`src/rtl/mobo_xfer_engine_pkg.sv`:
```
// Shared mobo handshake encodings, engine FSM states and a state-name helper
// for debug displays.
package mobo_xfer_engine_pkg;

    localparam int CTRL_NONE  = 0;
    localparam int CTRL_READ  = 1;
    localparam int CTRL_WRITE = 2;

    localparam int MOBO_IDLE  = 0;
    localparam int MOBO_BUSY  = 1;
    localparam int MOBO_DONE  = 2;

    typedef enum logic [1:0] {
        ST_IDLE      = 2'd0,
        ST_LOAD      = 2'd1,
        ST_ISSUE     = 2'd2,
        ST_WAIT_DONE = 2'd3
    } state_t;

    // Fixed nine-character ASCII name, usable from waveform viewers and benches.
    function automatic logic [71:0] state_name(input state_t s);
        case (s)
            ST_IDLE:  return "IDLE     ";
            ST_LOAD:  return "LOAD     ";
            ST_ISSUE: return "ISSUE    ";
            default:  return "WAIT_DONE";
        endcase
    endfunction

endpackage

```
`src/rtl/mobo_xfer_engine_sync_fifo.sv`:
```
// Request queue for the transfer engine: single-clock FIFO with full/empty
// flags and a show-ahead read port.
module mobo_xfer_engine_sync_fifo #(
    parameter int WIDTH = 8,
    parameter int DEPTH = 4
) (
    input  logic             clk,
    input  logic             rst,
    input  logic             push,
    input  logic             pop,
    input  logic [WIDTH-1:0] din,
    output logic [WIDTH-1:0] dout,
    output logic             full,
    output logic             empty
);
    localparam int PW = $clog2(DEPTH);

    logic [WIDTH-1:0] mem [DEPTH];
    logic [PW:0]      wr_ptr;
    logic [PW:0]      rd_ptr;
    logic             do_push;
    logic             do_pop;

    // Extra pointer bit distinguishes full from empty when the indices match.
    assign full    = (wr_ptr[PW] != rd_ptr[PW]) && (wr_ptr[PW-1:0] == rd_ptr[PW-1:0]);
    assign empty   = (wr_ptr == rd_ptr);
    assign do_push = push && !full;
    assign do_pop  = pop && !empty;
    assign dout    = mem[rd_ptr[PW-1:0]];

    always_ff @(posedge clk) begin
        if (!rst) begin
            wr_ptr <= '0;
            rd_ptr <= '0;
        end else begin
            if (do_push) wr_ptr <= wr_ptr + 1'b1;
            if (do_pop)  rd_ptr <= rd_ptr + 1'b1;
        end
    end

    always_ff @(posedge clk) begin
        if (do_push) mem[wr_ptr[PW-1:0]] <= din;
    end

endmodule

```
`src/rtl/mobo_xfer_engine.sv`:
```
// Queued bus-master engine running the mobo_ctrl/mobo_stat handshake per beat.
// Optional watchdog abort: define MOBO_XFER_TIMEOUT_EN.
module mobo_xfer_engine
    import mobo_xfer_engine_pkg::*;
#(
    parameter int WORD_WIDTH     = 32,
    parameter int ADDR_WIDTH     = 32,
    parameter int FIFO_DEPTH     = 4,
    parameter int MAX_BURST      = 8,
    parameter int TIMEOUT_CYCLES = 256,
    localparam int LEN_W         = $clog2(MAX_BURST + 1)
) (
    input  logic                  clk,
    input  logic                  rst,
    input  logic                  req_valid,
    output logic                  req_ready,
    input  logic                  req_write,
    input  logic [ADDR_WIDTH-1:0] req_addr,
    input  logic [WORD_WIDTH-1:0] req_wdata,
    input  logic [LEN_W-1:0]      req_len,
    output logic                  rsp_valid,
    output logic [WORD_WIDTH-1:0] rsp_data,
    output logic                  rsp_last,
    output logic                  rsp_err,
    output logic                  busy,
    output logic [WORD_WIDTH-1:0] mobo_ctrl,
    input  logic [WORD_WIDTH-1:0] mobo_stat,
    output logic [ADDR_WIDTH-1:0] addr_out,
    output logic [WORD_WIDTH-1:0] mobodat_out,
    input  logic [WORD_WIDTH-1:0] mobodat_in
);
    typedef struct packed {
        logic                  write;
        logic [LEN_W-1:0]      len;
        logic [ADDR_WIDTH-1:0] addr;
        logic [WORD_WIDTH-1:0] wdata;
    } req_t;

    req_t             q_in;
    req_t             q_out;
    logic             full;
    logic             empty;
    logic             push;
    logic             pop;
    state_t           state;
    logic             op_write;
    logic [LEN_W-1:0] beats;
    logic [LEN_W-1:0] eff_len;
    logic             stat_idle;
    logic             stat_done;

    assign req_ready = rst && !full;
    assign push      = req_valid && req_ready;
    assign pop       = (state == ST_LOAD);
    assign q_in      = '{write: req_write, len: req_len, addr: req_addr, wdata: req_wdata};
    assign busy      = !empty || (state != ST_IDLE);
    assign stat_idle = (mobo_stat == WORD_WIDTH'(MOBO_IDLE));
    assign stat_done = (mobo_stat == WORD_WIDTH'(MOBO_DONE));

    // Writes are single-beat; zero-length reads still move one word.
    assign eff_len = (q_out.write || q_out.len == '0) ? LEN_W'(1) :
                     (q_out.len > LEN_W'(MAX_BURST))  ? LEN_W'(MAX_BURST) : q_out.len;

    mobo_xfer_engine_sync_fifo #(
        .WIDTH($bits(req_t)),
        .DEPTH(FIFO_DEPTH)
    ) u_fifo (
        .clk  (clk),
        .rst  (rst),
        .push (push),
        .pop  (pop),
        .din  (q_in),
        .dout (q_out),
        .full (full),
        .empty(empty)
    );

`ifdef MOBO_XFER_TIMEOUT_EN
    localparam int TW = $clog2(TIMEOUT_CYCLES + 1);

    state_t        prev_state;
    logic [TW-1:0] tmo_cnt;
    logic [TW-1:0] tmo_cur;
    logic          tmo_hit;

    // Count restarts on the first cycle of every newly entered state.
    assign tmo_cur = (state != prev_state) ? '0 : tmo_cnt;
    assign tmo_hit = (state == ST_ISSUE || state == ST_WAIT_DONE) &&
                     (tmo_cur == TW'(TIMEOUT_CYCLES - 1));

    always_ff @(posedge clk) begin
        if (!rst) begin
            prev_state <= ST_IDLE;
            tmo_cnt    <= '0;
        end else begin
            prev_state <= state;
            tmo_cnt    <= tmo_cur + 1'b1;
        end
    end
`else
    logic unused_tmo_cfg;
    assign unused_tmo_cfg = (TIMEOUT_CYCLES > 0);
    assign rsp_err        = 1'b0;
`endif

    always_ff @(posedge clk) begin
        if (!rst) begin
            state       <= ST_IDLE;
            mobo_ctrl   <= WORD_WIDTH'(CTRL_NONE);
            addr_out    <= '0;
            mobodat_out <= '0;
            rsp_data    <= '0;
            beats       <= '0;
            op_write    <= 1'b0;
            rsp_valid   <= 1'b0;
            rsp_last    <= 1'b0;
`ifdef MOBO_XFER_TIMEOUT_EN
            rsp_err     <= 1'b0;
`endif
        end else begin
            rsp_valid <= 1'b0;
            rsp_last  <= 1'b0;
`ifdef MOBO_XFER_TIMEOUT_EN
            rsp_err   <= 1'b0;
            // A DONE arriving on the expiry edge still completes the beat normally.
            if (tmo_hit && !(state == ST_WAIT_DONE && stat_done)) begin
                mobo_ctrl <= WORD_WIDTH'(CTRL_NONE);
                rsp_valid <= 1'b1;
                rsp_err   <= 1'b1;
                rsp_last  <= 1'b1;
                rsp_data  <= '0;
                state     <= ST_IDLE;
            end else
`endif
            case (state)
                // Looking at the incoming push saves a cycle on an empty queue.
                ST_IDLE: if (!empty || push) state <= ST_LOAD;
                ST_LOAD: begin
                    op_write    <= q_out.write;
                    addr_out    <= q_out.addr;
                    mobodat_out <= q_out.wdata;
                    beats       <= eff_len;
                    state       <= ST_ISSUE;
                end
                ST_ISSUE: if (stat_idle) begin
                    mobo_ctrl <= op_write ? WORD_WIDTH'(CTRL_WRITE) : WORD_WIDTH'(CTRL_READ);
                    state     <= ST_WAIT_DONE;
                end
                ST_WAIT_DONE: begin
                    if (stat_done) begin
                        rsp_valid <= 1'b1;
                        rsp_data  <= op_write ? '0 : mobodat_in;
                        rsp_last  <= (beats == LEN_W'(1));
                        mobo_ctrl <= WORD_WIDTH'(CTRL_NONE);
                        if (beats > LEN_W'(1)) begin
                            beats    <= beats - 1'b1;
                            addr_out <= addr_out + 1'b1;
                            state    <= ST_ISSUE;
                        end else begin
                            state <= ST_IDLE;
                        end
                    end else if (!stat_idle) begin
                        mobo_ctrl <= WORD_WIDTH'(CTRL_NONE);
                    end
                end
                default: state <= ST_IDLE;
            endcase
        end
    end

endmodule
```
`config.mk`:
```
export PLATFORM = asap7
export DESIGN_NAME = mobo_xfer_engine
export DESIGN_NICKNAME = d
export VERILOG_FILES = /design/src/rtl/mobo_xfer_engine_pkg.sv /design/src/rtl/mobo_xfer_engine_sync_fifo.sv /design/src/rtl/mobo_xfer_engine.sv
export SDC_FILE = /design/constraint.sdc
export NUM_CORES = 1
export LEC_CHECK = 0
export ABC_AREA = 1
export BUFFER_PORTS_ARGS = -buffer_cell BUFx2_ASAP7_75t_R
export CORE_AREA = 1.2 1.2 29.4 29.6
export CORNER = BC
export CTS_CLUSTER_SIZE = 30
export DETAILED_ROUTE_END_ITERATION = 6
export DIE_AREA = 0 0 30.6 30.8
export REMOVE_ABC_BUFFERS = 1
export SLEW_MARGIN = 40
export SYNTH_ARGS = -nofsm -noshare
export SYNTH_HDL_FRONTEND = slang
export SYNTH_SLANG_ARGS = --single-unit
```
`constraint.sdc`:
```
# times in ps, capacitances in fF
create_clock -name clk -period 360 [get_ports clk]
set_input_delay 36 -clock clk [delete_from_list [all_inputs] [get_ports clk]]
set_output_delay 36 -clock clk [all_outputs]
set_load 5 [all_outputs]
```
==> results.ini, run 1 <==
[pwr]
power_switching_mw=2.11
swShare_pct=33.9
p_comb_share_pct=35.9
p_clk_share_pct=22.6
p_per_area_mw_per_mm2=18800
vdd_ir_drop_max_mv=6.26
fin_total_pwr_mw=6.23
p_int_mw=4.11
seq_power_share_pct=41.5
p_leak_nw=195

[floorplanning]
start_util_pct=36.0
die_h_um=30.8
die_w_um=30.6
core_area_um2=790
ios=269
die_area_um2=942
rows=104

[cts]
numCtsBuffers=22
htreeDepth=1
path_clk_slew_ps=15
tritoncts=done
clk_path_buf_depth=3
post-cts-setup-buffers=0
clkLatencyLatePin_ps=71
ctsResizeCount=0
root_buffer=BUFx8
clkSinkCount=391
cts_hold_buffers=263

[timing]
rsz0062_at_grt=no
skew_ps=7.58
slew_viol_final=0
period_share_pct=90.4
worst_pin_slew_ps=176
fmaxAchievable_ghz=3.07
period_needed_ps=325
slew_headroom_pct=45.1
setup_violations=0
fin_setup_tns_ps=0
hold_viol=0

[routing]
wl_m4_um=505
routedLengthm2_um=2720
wl_per_cell_um=2.22
vias=20900
wl_m3_um=3320
wirelength_um=6760
vias_per_cell=6.86
drc_errors=0
drt_pass1_iterations=4
drtAntennaViolNets=0
initialDrtViolationCount=334

[global_route]
track_usage_pct=8.42
first_global_vias=20100
grt_max_degree=114
overflow=0
grt_pass1_wl_um=10500

[run]
maxCapViolations=0

[final_layout]
final_cell_count_no_fill=3049
final_nets=2908
nFillCells=4009
layout-drive-gt1-share_pct=28.7
area_growth_pct=16.6
final_cell_area_um2=331
antenna_cells=0

[placement]
dp_hpwl_um=4540
placed_cell_area_um2=301
gp_congestion=0.554
place_inst=2740
port_buffers=237

[logic_synthesis]
synth-seq-cells=391
synthFlopType=DFFHQNx1
synth_top_area_share_pct=40.1
synthCells=2355
synth.area.top_cells=DFFHQNx1 40%, AO21x1 12%, NOR2x1 7.8%
ys_warn_count=1
seq_area_frac_synth_pct=40.1
synth_top_area_cell=DFFHQNx1
syn-cell-area_um2=284
synth_most_common_cell=AO21x1
syn_area_per_cell_um2=0.121
synthTopCellsByCount=405 x AO21x1, 391 x DFFHQNx1, 322 x INVx1, 255 x NOR2x1, 247 x NAND2x1
synthArstFlopShare_pct=0
ys_types=29

[critical_path]
cp.arrival_ps=380
crit_path_end_kind=register
worst-endpoint-required_ps=415
crit_path_start_kind=register
timing.setup.critical_path_class=register to register
crit_fanout=21

[min_path]
hold_path_class=input pin to register

[status]
status=complete, no violations

layout make-up:
type | count | area [um^2] | share of cell area, %
multi-input cells | 1451 | 142 | 42.8
inverters | 324 | 14.3 | 4.31
well taps | 261 | 7.61 | 2.30
repair buffers | 551 | 41.9 | 12.6
clock inverters | 2 | 0.190 | 0.0572
clock buffers | 38 | 10.2 | 3.08
flip-flops and latches | 391 | 114 | 34.4
tie cells | 31 | 1.36 | 0.409
logic make-up after synthesis:
family / synth area share, %
flops: 40.1
simple gates: 18.1
other cells: 0.0154
buf+inv: 10.1
xor+xnor: 0.739
compound gates: 30.9
cell usage in the layout (no fill, tap or decap), types with 2 or more instances in the layout:
cell / Yosys / layout
AND4x1: 9 / 9
BUFx3: 19 / 31
OAI22x1: 36 / 36
NOR2x1: 255 / 254
AND3x1: 26 / 25
OA21x2: 118 / 118
BUFx12: 0 / 4
NOR2x2: 1 / 2
AOI21x1: 85 / 85
NAND2x2: 2 / 4
OR2x2: 3 / 3
INVx3: 0 / 3
AOI22x1: 2 / 2
BUFx2: 163 / 510
DFFHQNx1: 391 / 389
BUFx6f: 5 / 14
XOR2x2: 9 / 9
NAND2x1: 247 / 245
AO21x1: 405 / 405
BUFx24: 0 / 4
TIELOx1: 1 / 31
OA211x2: 38 / 38
INVx2: 2 / 3
OAI21x1: 175 / 175
BUFx8: 0 / 3
NAND3x1: 9 / 9
BUFx4f: 1 / 2
INVx1: 322 / 319
AND2x2: 25 / 25
XNOR2x2: 3 / 3
BUFx16f: 0 / 21
per-layer routing:
layer / vias up / GRT usage [%] / share of wire, %
M1: 8360 / - / -
M2: 11400 / 19.6 / 40
M3: 978 / 17.6 / 49
M4: 188 / 1.88 / 7.5
M5: 0 / 1.67 / 3.2
M6: 0 / 0 / 0
M7: - / 0 / 0
power groups by stage:
stage                     sequential [mW]  clock (mW)  combinational, mW
after floorplan                      2.65           0               1.79
after global placement               2.64           0               2.10
after detailed placement             2.64           0               2.12
after CTS                            2.59        1.42               2.23
after global routing                 2.61        1.47               2.34
final                                2.58        1.41               2.23
worst max-delay path, cell delays in order (launching register included):
cell and delay [ps]:
DFFHQNx1 53, XNOR2x2 26, NAND2x1 9, OA21x2 23
NAND2x2 16, NOR2x2 29, NAND2x2 56, BUFx3 44
NAND2x1 14, OAI21x1 7
path summary, 6_finish.rpt:
path                                 startpoint                          end  slack (ps)  cells past startpoint
setup reg to reg  u_fifo.wr_ptr[0]$_SDFFE_PN0P_  u_fifo.mem[0][11]$_DFFE_PP_          35                      9
setup / recovery  u_fifo.wr_ptr[0]$_SDFFE_PN0P_  u_fifo.mem[0][11]$_DFFE_PP_          35                      9
hold / removal                    req_wdata[19]  u_fifo.mem[3][19]$_DFFE_PP_           4                      4
hold reg to reg     u_fifo.mem[2][66]$_DFFE_PP_  u_fifo.mem[2][66]$_DFFE_PP_          43                      2
flip-flops by register name, summed over array words and instances, names as in the netlist, named ones only:
signal and flops:
mobodat_out 32, u_fifo.wr_ptr 3, u_fifo.rd_ptr 3, addr_out 32, u_fifo.mem 276, mobo_ctrl 2, rsp_valid 1, rsp_last 1
rsp_data 32, state 2, op_write 1, beats 4
through the flow:
step	setup slack [ps]	hold slack (ps)	util, %
6_report	34.5	3.95	42.0
4_1_cts	51.2	0.0313	41.9
5_1_grt	22.7	0.271	42.0
3_5_place_dp	56.8	43.3	38.1
3_3_place_gp	60.3	42.0	38.1
2_1_floorplan	-583	34.8	-
(Power assumes the default switching activity.)
==> run 2, diff against run 1 <==
--- a/config.mk
+++ b/config.mk
@@ -9,6 +9,7 @@
 export BUFFER_PORTS_ARGS = -buffer_cell BUFx2_ASAP7_75t_R
 export CORE_AREA = 1.2 1.2 29.4 29.6
 export CORNER = BC
+export CTS_BUF_LIST = BUFx2_ASAP7_75t_R
 export CTS_CLUSTER_SIZE = 30
 export DETAILED_ROUTE_END_ITERATION = 6
 export DIE_AREA = 0 0 30.6 30.8
==> run 2 against run 1 <==
Against the previous run:
- first-iteration DRC count rose by 1.8%
- wire length rose by 3.7%
- sequential share of layout area fell by 1.0 points
- final area rose by 3.0%
- critical path depth did not move
- combinational power rose by 3%
- via count rose by 5.7%
- cell count rose by 7.9%
==> results.ini, run 2 (synthesis gave the netlist of run 1 again) <==
[timing]
slew_viol_final=0
rsz0062_at_grt=no
setup_slack_ps=36.6
period_share_pct=89.8
skew_ps=8.18
setup_violations=0
fin_setup_tns_ps=0
timing.hold.ws_ps=10.1
period_needed_ps=323
hold_viol=0
worst_pin_slew_ps=176
fmaxAchievable_ghz=3.09
slew_headroom_pct=45.0

[global_route]
grt_pass1_wl_um=10900
track_usage_pct=8.84
overflow=0
first_global_vias=21400
grt_max_degree=114

[routing]
wirelength_um=7010
drc_errors=0
initialDrtViolationCount=340
vias=22100
drtAntennaViolNets=0
wl_per_cell_um=2.13
vias_per_cell=6.72
drt_pass1_iterations=4

[placement]
dp_hpwl_um=4540
gp_congestion=0.554
place_inst=2740
port_buffers=237
pre_cts_ws_ps=56.8
placed_cell_area_um2=301

[pwr]
p_clk_share_pct=17.4
seq_power_share_pct=43.8
fin_total_pwr_mw=5.89
p_comb_share_pct=38.8
vdd_ir_drop_max_mv=4.62
p_leak_nw=199
swShare_pct=36.5
power_switching_mw=2.15
p_int_mw=3.74
p_per_area_mw_per_mm2=17300

[critical_path]
worst-endpoint-required_ps=425
timing.setup.critical_path_class=register to register
ff2ff_path_depth=9
crit_path_start=u_fifo.wr_ptr[0]$_SDFFE_PN0P_
crit_fanout=21
regToRegEndpoint=u_fifo.mem[0][11]$_DFFE_PP_
rr_startpoint=u_fifo.wr_ptr[0]$_SDFFE_PN0P_
cp.arrival_ps=388
crit_path_start_kind=register
cp-endpoint=u_fifo.mem[0][11]$_DFFE_PP_
r2r_slack_ps=37
crit_path_end_kind=register

[final_layout]
largest_reg_flops=276
fin_util_pct=43.2
area_growth_pct=20.1
layout-drive-gt1-share_pct=34.4
antenna_cells=0
final_common_cell=BUFx2
layout_common_cells=771 x BUFx2, 405 x AO21x1, 389 x DFFHQNx1
final_cell_area_um2=341
final_cell_count_no_fill=3289
final_nets=3118

[min_path]
worstHoldPathCells=5
hold_path_class=input pin to register

[floorplanning]
die_h_um=30.8
start_util_pct=36.0
die_area_um2=942
ios=269
core_area_um2=790
rows=104
die_w_um=30.6

[cts]
tritoncts=done
numCtsBuffers=73
clkLatencyLatePin_ps=79
path_clk_slew_ps=18
post-cts-setup-buffers=0
clk_path_buf_depth=3
cts_hold_buffers=413
ctsResizeCount=0
root_buffer=BUFx2
htreeDepth=3
clkSinkCount=391

[run]
maxCapViolations=0

[status]
status=complete, no violations

[run 2: changes by cell type in the layout (fill, tap and decap cells not counted), sizes merged]
cell  before  now
INV      326  338
BUF      589  817
[run 2: how the worst min path moves through the flow]
stage | start | to | slack (ps)
3_3_place_gp | u_fifo.rd_ptr[2]$_SDFFE_PN0P_ | u_fifo.rd_ptr[2]$_SDFFE_PN0P_ | 42
2_1_floorplan | rst | u_fifo.rd_ptr[2]$_SDFFE_PN0P_ | 35
3_5_place_dp | u_fifo.mem[2][33]$_DFFE_PP_ | u_fifo.mem[2][33]$_DFFE_PP_ | 43
5_1_grt | req_addr[27] | u_fifo.mem[1][59]$_DFFE_PP_ | 0.02
6_report | req_len[2] | u_fifo.mem[1][66]$_DFFE_PP_ | 10
4_1_cts | req_addr[8] | u_fifo.mem[1][40]$_DFFE_PP_ | 1
[run 2: critical path, cell delays in order, from the launching register on]
cell and delay [ps]:
DFFHQNx1 54, XNOR2x2 26, NAND2x1 9, OA21x2 23, NAND2x2 17, NOR2x2 30, NAND2x2 56, BUFx3 43
NAND2x1 14, OAI21x1 7
[run 2: power by group through the flow]
stage          clock network (mW)  registers, mW  logic (mW)
2_1_floorplan                   0           2.65        1.79
3_3_place_gp                    0           2.64        2.10
3_5_place_dp                    0           2.64        2.12
4_1_cts                      1.05           2.58        2.28
5_1_grt                      1.11           2.60        2.40
6_report                     1.03           2.58        2.29
[run 2: area by class of cell]
cell class | count | area (um^2)
inverter | 324 | 14.3
clock inverter | 14 | 0.889
tie | 31 | 1.36
fill | 4115 | 449
clock buffer | 107 | 7.80
multi-input combinational | 1451 | 142
timing repair buffer | 710 | 53.5
tap | 261 | 7.61
sequential | 391 | 114
[run 2: layer usage]
layer	vias up	GRT usage [%]	wire [um]
M1	8810	-	-
M2	11900	20.0	2740
M5	0	2.37	233
M4	265	2.25	588
M6	0	0	0
M3	1143	18.3	3440
M7	-	0	0
==> run 3, diff against run 2 <==
--- a/config.mk
+++ b/config.mk
@@ -13,6 +13,7 @@
 export CTS_CLUSTER_SIZE = 30
 export DETAILED_ROUTE_END_ITERATION = 6
 export DIE_AREA = 0 0 30.6 30.8
+export PLACE_DENSITY = 0.51
 export REMOVE_ABC_BUFFERS = 1
 export SLEW_MARGIN = 40
 export SYNTH_ARGS = -nofsm -noshare
==> run 3 against run 2 <==
Against the previous run:
- critical path depth fell by 1
- core utilization rose by 0.057 points
- worst setup slack improved by 14 ps
- clock skew fell by 1.8 ps
- critical path type unchanged
- largest cell class unchanged
- highest routed layer unchanged
==> results.ini, run 3 (synthesis gave the netlist of run 1 again) <==
[pwr]
p_leak_nw=199
vdd_ir_drop_max_mv=4.23
seq_power_share_pct=43.9
p_per_area_mw_per_mm2=17200
p_clk_share_pct=17.3
swShare_pct=36.6
p_comb_share_pct=38.8
power_switching_mw=2.15
fin_total_pwr_mw=5.88
p_int_mw=3.73

[final_layout]
final_common_cell=BUFx2
nFillCells=4292
fin_util_pct=43.3
final_nets=3123
final_cell_count_no_fill=3293
largest_reg_flops=276
final_cell_area_um2=342
multi_input_area_um2=142
layout_common_cells=776 x BUFx2, 405 x AO21x1, 389 x DFFHQNx1
seq_area_um2=114
antenna_cells=0
area_growth_pct=20.3
layout-drive-gt1-share_pct=34.5

[critical_path]
crit_path_end_kind=register
worst-endpoint-required_ps=426
rr_startpoint=u_fifo.wr_ptr[0]$_SDFFE_PN0P_
cp.arrival_ps=376
crit_chain=XNOR2x2 -> NAND2x1 -> OA21x2 -> NAND2x2 -> NOR2x2 -> BUFx3 -> AO21x1 -> OAI21x1
crit_path_start=u_fifo.wr_ptr[0]$_SDFFE_PN0P_
cpPeakStageDelay_ps=54
timing.setup.critical_path_class=register to register
crit_fanout=59
regToRegEndpoint=u_fifo.mem[2][37]$_DFFE_PP_
r2r_slack_ps=51
crit_path_start_kind=register
cp_slowest_cell=DFFHQNx1
critPathTopFamily=compound AO/OA/AOI/OAI gates
ff2ff_path_depth=8
path_buf_inv=1

[cts]
htreeDepth=3
path_clk_slew_ps=20
clkSinkCount=391
numCtsBuffers=72
clkLatencyLatePin_ps=79
clk_path_buf_depth=3
tritoncts=done
root_buffer=BUFx2

[routing]
vias=22000
drc_errors=0
initialDrtViolationCount=313
vias_per_cell=6.67
drtAntennaViolNets=0
wirelength_um=7060
drt_pass1_iterations=4
wl_per_cell_um=2.14

[placement]
port_buffers=237
place_inst=2737
gp_congestion=0.551
pre_cts_ws_ps=59.4
placed_cell_area_um2=301
dp_hpwl_um=4650

[run]
maxCapViolations=0

[timing]
setup_violations=0
worst_pin_slew_ps=213
period_needed_ps=309
timing.hold.ws_ps=10.6
slew_viol_final=0
fmaxAchievable_ghz=3.23
hold_viol=0
setup_slack_ps=50.7
skew_ps=6.35
period_share_pct=85.9
slew_headroom_pct=33.4
rsz0062_at_grt=no
fin_setup_tns_ps=0

[global_route]
first_global_vias=20700
grt_pass1_wl_um=10900
track_usage_pct=8.90
grt_max_degree=114
overflow=0

[floorplanning]
rows=104
die_h_um=30.8
start_util_pct=36.0
ios=269
die_area_um2=942
die_w_um=30.6
core_area_um2=790

[min_path]
worstHoldStart=req_len[0]
worstHoldPathCells=5
worstHoldEndpoint=u_fifo.mem[1][64]$_DFFE_PP_
hold_path_class=input pin to register

[status]
status=complete, no violations

[run 3: layout make-up]
cell class | count | area share, %
Inverter | 324 | 4.18
Multi-Input combinational cell | 1451 | 41.5
Clock inverter | 15 | 0.273
Tie cell | 31 | 0.397
Tap cell | 261 | 2.23
Timing Repair Buffer | 716 | 15.8
Clock buffer | 104 | 2.22
Sequential cell | 391 | 33.4
[run 3: timing repair]
action | in CTS | in global routing
setup endpoints to repair | 0 | 0
hold buffers | 413 | 22
hold endpoints to repair | 317 | 34
resized for setup | 0 | 0
setup buffers | 0 | 0
[run 3: power by group through the flow]
| stage | combinational, mW | clock (mW) | sequential [mW] |
|---|---|---|---|
| after floorplan | 1.79 | 0 | 2.65 |
| after global placement | 2.11 | 0 | 2.65 |
| after detailed placement | 2.11 | 0 | 2.66 |
| after CTS | 2.27 | 1.04 | 2.59 |
| after global routing | 2.39 | 1.10 | 2.60 |
| final | 2.28 | 1.02 | 2.58 |
[run 3: layer usage]
metal	wire length, um	track usage [%]	vias up
M4	501	2.48	276
M1	-	-	8819
M2	3030	21.4	12000
M5	236	2.05	0
M6	0	0	0
M7	0	0	-
M3	3300	17.5	928
[run 3: worst max path at each step]
stage / slack, ps / to / depth (start not counted)
4_1_cts: 52 / u_fifo.mem[0][26]$_DFFE_PP_ / 9
2_1_floorplan: -583 / beats[0]$_SDFFE_PN0P_ / 8
6_report: 51 / u_fifo.mem[2][37]$_DFFE_PP_ / 8
3_5_place_dp: 59 / u_fifo.mem[0][24]$_DFFE_PP_ / 9
3_3_place_gp: 65 / u_fifo.mem[2][0]$_DFFE_PP_ / 9
5_1_grt: 40 / u_fifo.mem[0][24]$_DFFE_PP_ / 9
[run 3: worst register-to-register path, stage delays in order (launching register included)]
cell	delay, ps
DFFHQNx1	54
XNOR2x2	27
NAND2x1	9
OA21x2	23
NAND2x2	16
NOR2x2	22
BUFx3	34
AO21x1	106
OAI21x1	7
